`config.mk`:
```
export PLATFORM = asap7
export DESIGN_NAME = reg_file_sb
export DESIGN_NICKNAME = d
export VERILOG_FILES = /design/src/rtl/reg_file_sb.sv
export SDC_FILE = /design/constraint.sdc
export NUM_CORES = 2
export LEC_CHECK = 0
export BUFFER_PORTS_ARGS = -buffer_cell BUFx2_ASAP7_75t_R
export CORE_UTILIZATION = 45
export CORNER = WC
export CTS_CLUSTER_DIAMETER = 10
export DETAILED_ROUTE_END_ITERATION = 8
export PLACE_DENSITY = 0.66
export SYNTH_ARGS = -nofsm -noshare
export SYNTH_HDL_FRONTEND = slang
export SYNTH_SLANG_ARGS = --single-unit
```
`constraint.sdc`:
```
# times in ps, capacitances in fF
create_clock -name clk -period 1675 [get_ports clk]
set_input_delay 167.5 -clock clk [delete_from_list [all_inputs] [get_ports clk]]
set_output_delay 167.5 -clock clk [all_outputs]
set_load 5 [all_outputs]
```
`src/rtl/reg_file_sb.sv`:
```
// reg_file_sb: 32 x DATA_W general-purpose register file with $0 tied to zero,
// two combinational read ports with write-first bypass, one write-back port,
// and a per-register pending-write scoreboard that raises the decode stall.
module reg_file_sb #(
    parameter int DATA_W = 32,
    parameter int CNT_W  = 2
) (
    input  logic              clk,
    input  logic              rst,
    input  logic [4:0]        rs_addr,
    input  logic [4:0]        rt_addr,
    input  logic              rs_used,
    input  logic              rt_used,
    output logic [DATA_W-1:0] rs_data,
    output logic [DATA_W-1:0] rt_data,
    input  logic              issue_valid,
    input  logic              issue_wr,
    input  logic [4:0]        issue_dst,
    input  logic              wb_en,
    input  logic [4:0]        wb_addr,
    input  logic [DATA_W-1:0] wb_data,
    output logic              stall,
    output logic              err_underflow
);

    localparam logic [CNT_W-1:0] CNT_MAX = '1;
    localparam logic [CNT_W-1:0] CNT_ONE = CNT_W'(1);

    logic [DATA_W-1:0] regs [32];
    logic [CNT_W-1:0]  cnt  [32];
    logic              err_q;

    logic              wb_live;
    logic              hz_rs;
    logic              hz_rt;
    logic              full;
    logic              accepted;
    logic [31:0]       inc_vec;
    logic [31:0]       dec_vec;

    // A write-back to $0 is a no-op everywhere: storage, bypass, scoreboard, error.
    assign wb_live = wb_en && (wb_addr != 5'd0);

    // Read ports: $0 reads zero, a same-cycle write-back wins over storage.
    always_comb begin
        rs_data = '0;
        rt_data = '0;
        if (rs_addr != 5'd0) begin
            if (wb_en && (wb_addr == rs_addr)) rs_data = wb_data;
            else                               rs_data = regs[rs_addr];
        end
        if (rt_addr != 5'd0) begin
            if (wb_en && (wb_addr == rt_addr)) rt_data = wb_data;
            else                               rt_data = regs[rt_addr];
        end
    end

    // Hazard detection: a source is clear if nothing is pending, or the only
    // pending write is retiring this cycle (its value arrives via the bypass).
    // The destination counter is full unless a write-back frees a slot now.
    always_comb begin
        hz_rs = rs_used && (rs_addr != 5'd0) && (cnt[rs_addr] != '0) &&
                !((cnt[rs_addr] == CNT_ONE) && wb_en && (wb_addr == rs_addr));
        hz_rt = rt_used && (rt_addr != 5'd0) && (cnt[rt_addr] != '0) &&
                !((cnt[rt_addr] == CNT_ONE) && wb_en && (wb_addr == rt_addr));
        full  = issue_wr && (issue_dst != 5'd0) && (cnt[issue_dst] == CNT_MAX) &&
                !(wb_en && (wb_addr == issue_dst));
        stall    = issue_valid && (hz_rs || hz_rt || full);
        accepted = issue_valid && !stall;
    end

    // One-hot increment/decrement requests; bit 0 is never set so cnt[0] stays 0.
    always_comb begin
        inc_vec = '0;
        dec_vec = '0;
        if (accepted && issue_wr && (issue_dst != 5'd0)) inc_vec[issue_dst] = 1'b1;
        if (wb_live && (cnt[wb_addr] != '0))            dec_vec[wb_addr]   = 1'b1;
    end

    // Register storage.
    always_ff @(posedge clk) begin
        if (rst) begin
            for (int i = 0; i < 32; i++) regs[i] <= '0;
        end else if (wb_live) begin
            regs[wb_addr] <= wb_data;
        end
    end

    // Pending-write counters: simultaneous issue and retire cancel out.
    always_ff @(posedge clk) begin
        if (rst) begin
            for (int r = 0; r < 32; r++) cnt[r] <= '0;
        end else begin
            for (int r = 0; r < 32; r++) begin
                case ({inc_vec[r], dec_vec[r]})
                    2'b10:   cnt[r] <= cnt[r] + CNT_ONE;
                    2'b01:   cnt[r] <= cnt[r] - CNT_ONE;
                    default: cnt[r] <= cnt[r];
                endcase
            end
        end
    end

    // Sticky flag for a write-back nobody was waiting on.
    always_ff @(posedge clk) begin
        if (rst)                                err_q <= 1'b0;
        else if (wb_live && (cnt[wb_addr] == '0)) err_q <= 1'b1;
    end

    assign err_underflow = err_q;

endmodule
```
---- Yosys cells after proc, flatten, opt, wreduce, memory -nomap -nowiden ----
Memories as Yosys holds them, arrays and structs flattened.
Index checks and enable logic that the tools add are counted.
storage, ports and cells
  bits of input ports ..................... 59
  word-level logic and storage cells ...... 711
  RAM bits ................................ 1,088
  memories ................................ 2
  output and inout bits ................... 66
  register bits after elaboration ......... 1
operators by class
  bitwise gates (word level) .............. 96
  magnitude comparators ................... 4
  multiplexer cells ....................... 402
  add/subtract/negate cells ............... 64
  equality and inequality tests ........... 70
  reduce and logical (&&, ||, !) cells .... 72
memory list
  name  depth  width  read ports  clocked after memory_dff  wr ports  line  source
  regs  32     32     2           0                         32        29    logic [DATA_W-1:0] regs [32];
  cnt   32     2      36          0                         32        30    logic [CNT_W-1:0] cnt [32];
operator list
  kind                                                        number
  two-way mux 1 bit                                           296
  two-way mux 32 bit                                          7
  two-way mux 2 bit                                           96
  OR 1 bit                                                    96
  == test 2 x 1 -> 1 bit, second input constant               34
  == test 2 bit, second input constant                        33
  adder 2 x 1 -> 2 bit, second input constant                 32
  OR reduction 2 bit                                          32
  subtractor 2 x 1 -> 2 bit, second input constant            32
  OR reduction 32 bit                                         1
  logical AND 1 bit                                           25
  nonzero test 5 bit                                          4
  == test 5 bit                                               3
  less-than comparator 5 x 6 -> 1 bit, second input constant  2
  demux 1 bit (select 5 bit)                                  2
  >= comparator 5 x 1 -> 1 bit, second input constant         2
  nonzero test 2 bit                                          3
  two-way mux 5 bit                                           1
  zero test 1 bit                                             4
  zero test 2 bit                                             1
  logical OR 1 bit                                            2

---- Depth between registers and ports, before layout ----
An unclocked memory read counts as a cell.
  depth after elaboration ................. 21
  mapped depth ............................ 15

---- Worst setup path after synthesis ----
No wires, ideal clock.
  path type ............................... input port to output port
  from .................................... in rt_addr[1]
  to ...................................... out rt_data[14]
  path slack .............................. 779.3 ps
  path buffers ............................ 6
  data required time ...................... 1,507.5 ps
  arrival ................................. 728.2 ps
  stages on the path ...................... 13
  cells stage by stage .................... BUFx3 -> BUFx2 -> BUFx2 -> BUFx2 -> BUFx2 -> NOR2x1 -> AO21x1 -> AO21x1 -> OA211x2 -> OA21x2 -> OR3x1 -> OA211x2 -> BUFx2
on the way
  longest elaborated chain between the ends .. 4
  elaborated cells on any way between the ends .. 6
  those cells by class .................... 1 x eq/ne; 2 x mux; 2 x reduce/logical; 1 x memory
ends and longest elaborated chain
  element                                                            line  source
  start, declared                                                    11    input logic [4:0] rt_addr,
  branches (longest 3 deep; another with memory read (32 x 32 bit))  --
  two-way mux 32 bit *                                               52    if (rt_addr != 5'd0) begin
  end, declared                                                      15    output logic [DATA_W-1:0] rt_data,
Mark *: on every way between the ends.

---- Worst setup path in the final report ----
  from .................................... in rt_addr[0]
  to ...................................... out rt_data[3]
Same word-level chain as after synthesis.

==> results.toml <==
[run_status]
status = "completed"

[worst_setup_path]
cp-end-kind = "output port"
cpMaxStageDelayCell = "BUFx5"
path_max_fanout = 140
crit_type = "primary input to output port"
r2r-end = "cnt[17][1]"
slowest_delay_ps = 137
r2r_start = "cnt[25][1]"
worstPathRequired_ps = 1508
critPathLaunchType = "primary input"
rr_worst_depth = 11
critPathMostFrequentCell = "OA211x2"
cp_cell_sequence = "BUFx8 > INVx11 > BUFx5 > BUFx2 > OA211x2 > OR3x1 > OA211x2 > OA21x2 > OR3x1 > OA211x2 > BUFx2"
reg2reg_slack_ps = 833
cp.arrival_ps = 1039

[sta]
fmax_mhz = 829
tightestPinTransition_ps = 298
hold_ws_ps = 81.5
setup_tns_ps = 0
slew_headroom_pct = 6.84
min_period_over_period_pct = 72.0
setup_viol = 0
rsz0062_at_grt = "false"
hold_viol = 0
finalCriticalPeriod_ps = 1206
drv_slew = 0
skew_ps = 11.1
setup_slack_ps = 469

[global_routing]
overflow = 0
grt_first_pass_wirelength_um = 43700
grt_pass1_vias = 67525
grt_max_degree = 141
grt.total_usage_pct = 14.7

[synth]
yosysWarnings = 1
avgSynthCellArea_um2 = 0.119
synth-seq-cells = 1057
synth_ff_type = "DFFHQNx1"
syn_area_mm2 = 0.00100
synthesis.nets = 8501
synthCells = 8442
ys_types = 42
async_reset_ff_share_pct = 0
yosysSeqAreaShare_pct = 30.7

[placement]
place_congestion = 0.587
dp_hpwl_um = 17400
io_buffers = 124
post-place-ws_ps = 492

[route]
ant_nets = 0
routed_wl_um = 31300
routedWlPerCell_um = 3.79
drt_iter0_markers = 2225
drc_errors = 0
drtPass1Iterations = 6
vias = 83095
viasPerCell = 10.1

[clock_tree]
cts_buffers = 69
postCtsSetupBuffers = 0
cts_tree = "done"
cts_resized = 0
max-clock-path-buffers = 3
cts_root_buffer = "BUFx16f"
holdBufCountCts = 0
clkSinkCount = 1057
insertion_delay_ps = 133
htree_levels = 3
clk_pin_slew_worst_paths_ps = 21

[min_path]
hp-start = "err_underflow"
whs_path_depth = 1
hold_end = "err_underflow"
hp-class = "flop to flop"

[floorplanning]
die-area_mm2 = 0.00242
fp.coreArea_mm2 = 0.00222
row_count = 174
die_x_um = 49.2
die_h_um = 49.2
start_util_pct = 45.3
ios = 125

[power_and_ir_drop]
power_w = 0.00146
peakVddDrop_uv = 1210
p_leak_nw = 14500
power_per_cell_area_mw_per_mm2 = 1450

[finish]
final_nets = 7823
insertedDiodeCount = 0
layout-drive-gt1-share_pct = 37.0
final_cell_mix = "OA21x2 (1208), OA211x2 (1082), DFFHQNx1 (1057)"
area_growth_pct = 0.0932
nFillCells = 10742
final_common_cell = "OA21x2"

[flow_run]
maxCapViolations = 0
-- sequential cells by signal, indices dropped and copies added (netlist names) --
register and cells:
err_underflow 1, regs 992, cnt 64
-- Yosys cell counts (6+ instances only) --
library cell / count / share of area [%]
OA211x2: 1082 / 13
OR4x1: 49 / 0.50
BUFx6f: 6 / 0.087
OR3x1: 425 / 3.7
NAND2x1: 906 / 7.9
XOR2x2: 8 / 0.13
XNOR2x2: 48 / 0.77
AO32x1: 230 / 2.7
OR2x2: 8 / 0.070
BUFx2: 1007 / 7.3
NOR3x1: 6 / 0.096
BUFx4: 10 / 0.10
AND3x1: 195 / 1.7
DFFHQNx1: 1057 / 31
OAI21x1: 783 / 9.1
NOR2x1: 203 / 1.8
BUFx3: 22 / 0.19
OR5x1: 9 / 0.10
AOI211x1: 13 / 0.23
AO21x1: 425 / 3.7
AOI21x1: 29 / 0.34
OA31x2: 6 / 0.13
INVx1: 587 / 2.6
OA21x2: 1208 / 12
AND2x2: 85 / 0.74
-- area by class of cell --
type,instances,area [µm²],share of cell area (%)
clock inverter,18,3.22,0.321
timing repair buffer,300,27.5,2.74
tap,436,12.7,1.27
sequential,1057,308,30.7
clock buffer,105,35.0,3.48
inverter,590,26.4,2.62
multi-input combinational,5746,592,58.9
-- routing by layer --
layer	part of all wire, %	wire length, µm	vias up	global-route usage, %
M1	-	-	28515	-
M2	34	10600	46123	34.7
M3	47	14900	7796	29.7
M4	16	5150	635	5.16
M5	2.3	727	24	2.15
M6	0.045	14	2	0
M7	0.0032	1	-	0
-- worst max-delay path by stage --
| stage | slack, ps | to | cells after the start | start |
|---|---|---|---|---|
| final | 469 | rt_data[3] | 11 | rt_addr[0] |
| after global routing | 457 | rt_data[3] | 11 | rt_addr[0] |
| after CTS | 492 | rt_data[3] | 11 | rt_addr[0] |
| after detailed placement | 492 | rt_data[3] | 11 | rt_addr[0] |
| after global placement | 501 | rt_data[3] | 11 | rt_addr[0] |
| after floorplan | 779 | rt_data[14] | 13 | rt_addr[1] |
-- stage by stage --
step                area (µm²)  util [%]  std cells
finish                    1000      45.3       8252
global placement           966      43.6       8129
global route              1000      45.3       8252
detailed placement         966      43.6       8129
floorplan                 1000         -       8442
CTS                       1000      45.3       8252
-- critical path, delay by kind of cell --
family / cells / cell delay [ps]
and+or+nand+nor: 2 / 100
AOI/OAI and AO/OA: 4 / 258
buffers and inverters: 5 / 454
-- report_power, final --
| part | internal, W | total, W | switching, W |
|---|---|---|---|
| registers | 0.000601 | 0.000611 | 0.00000674 |
| logic | 0.0000948 | 0.000244 | 0.000138 |
| clock network | 0.000369 | 0.000601 | 0.000231 |
-- cells by family after synthesis --
family	synth area share (%)
simple gates	16.7
flops	30.7
xor+xnor	0.965
buf+inv	10.3
compound gates	41.3
Note: power is estimated with default switching activity, not from simulation.
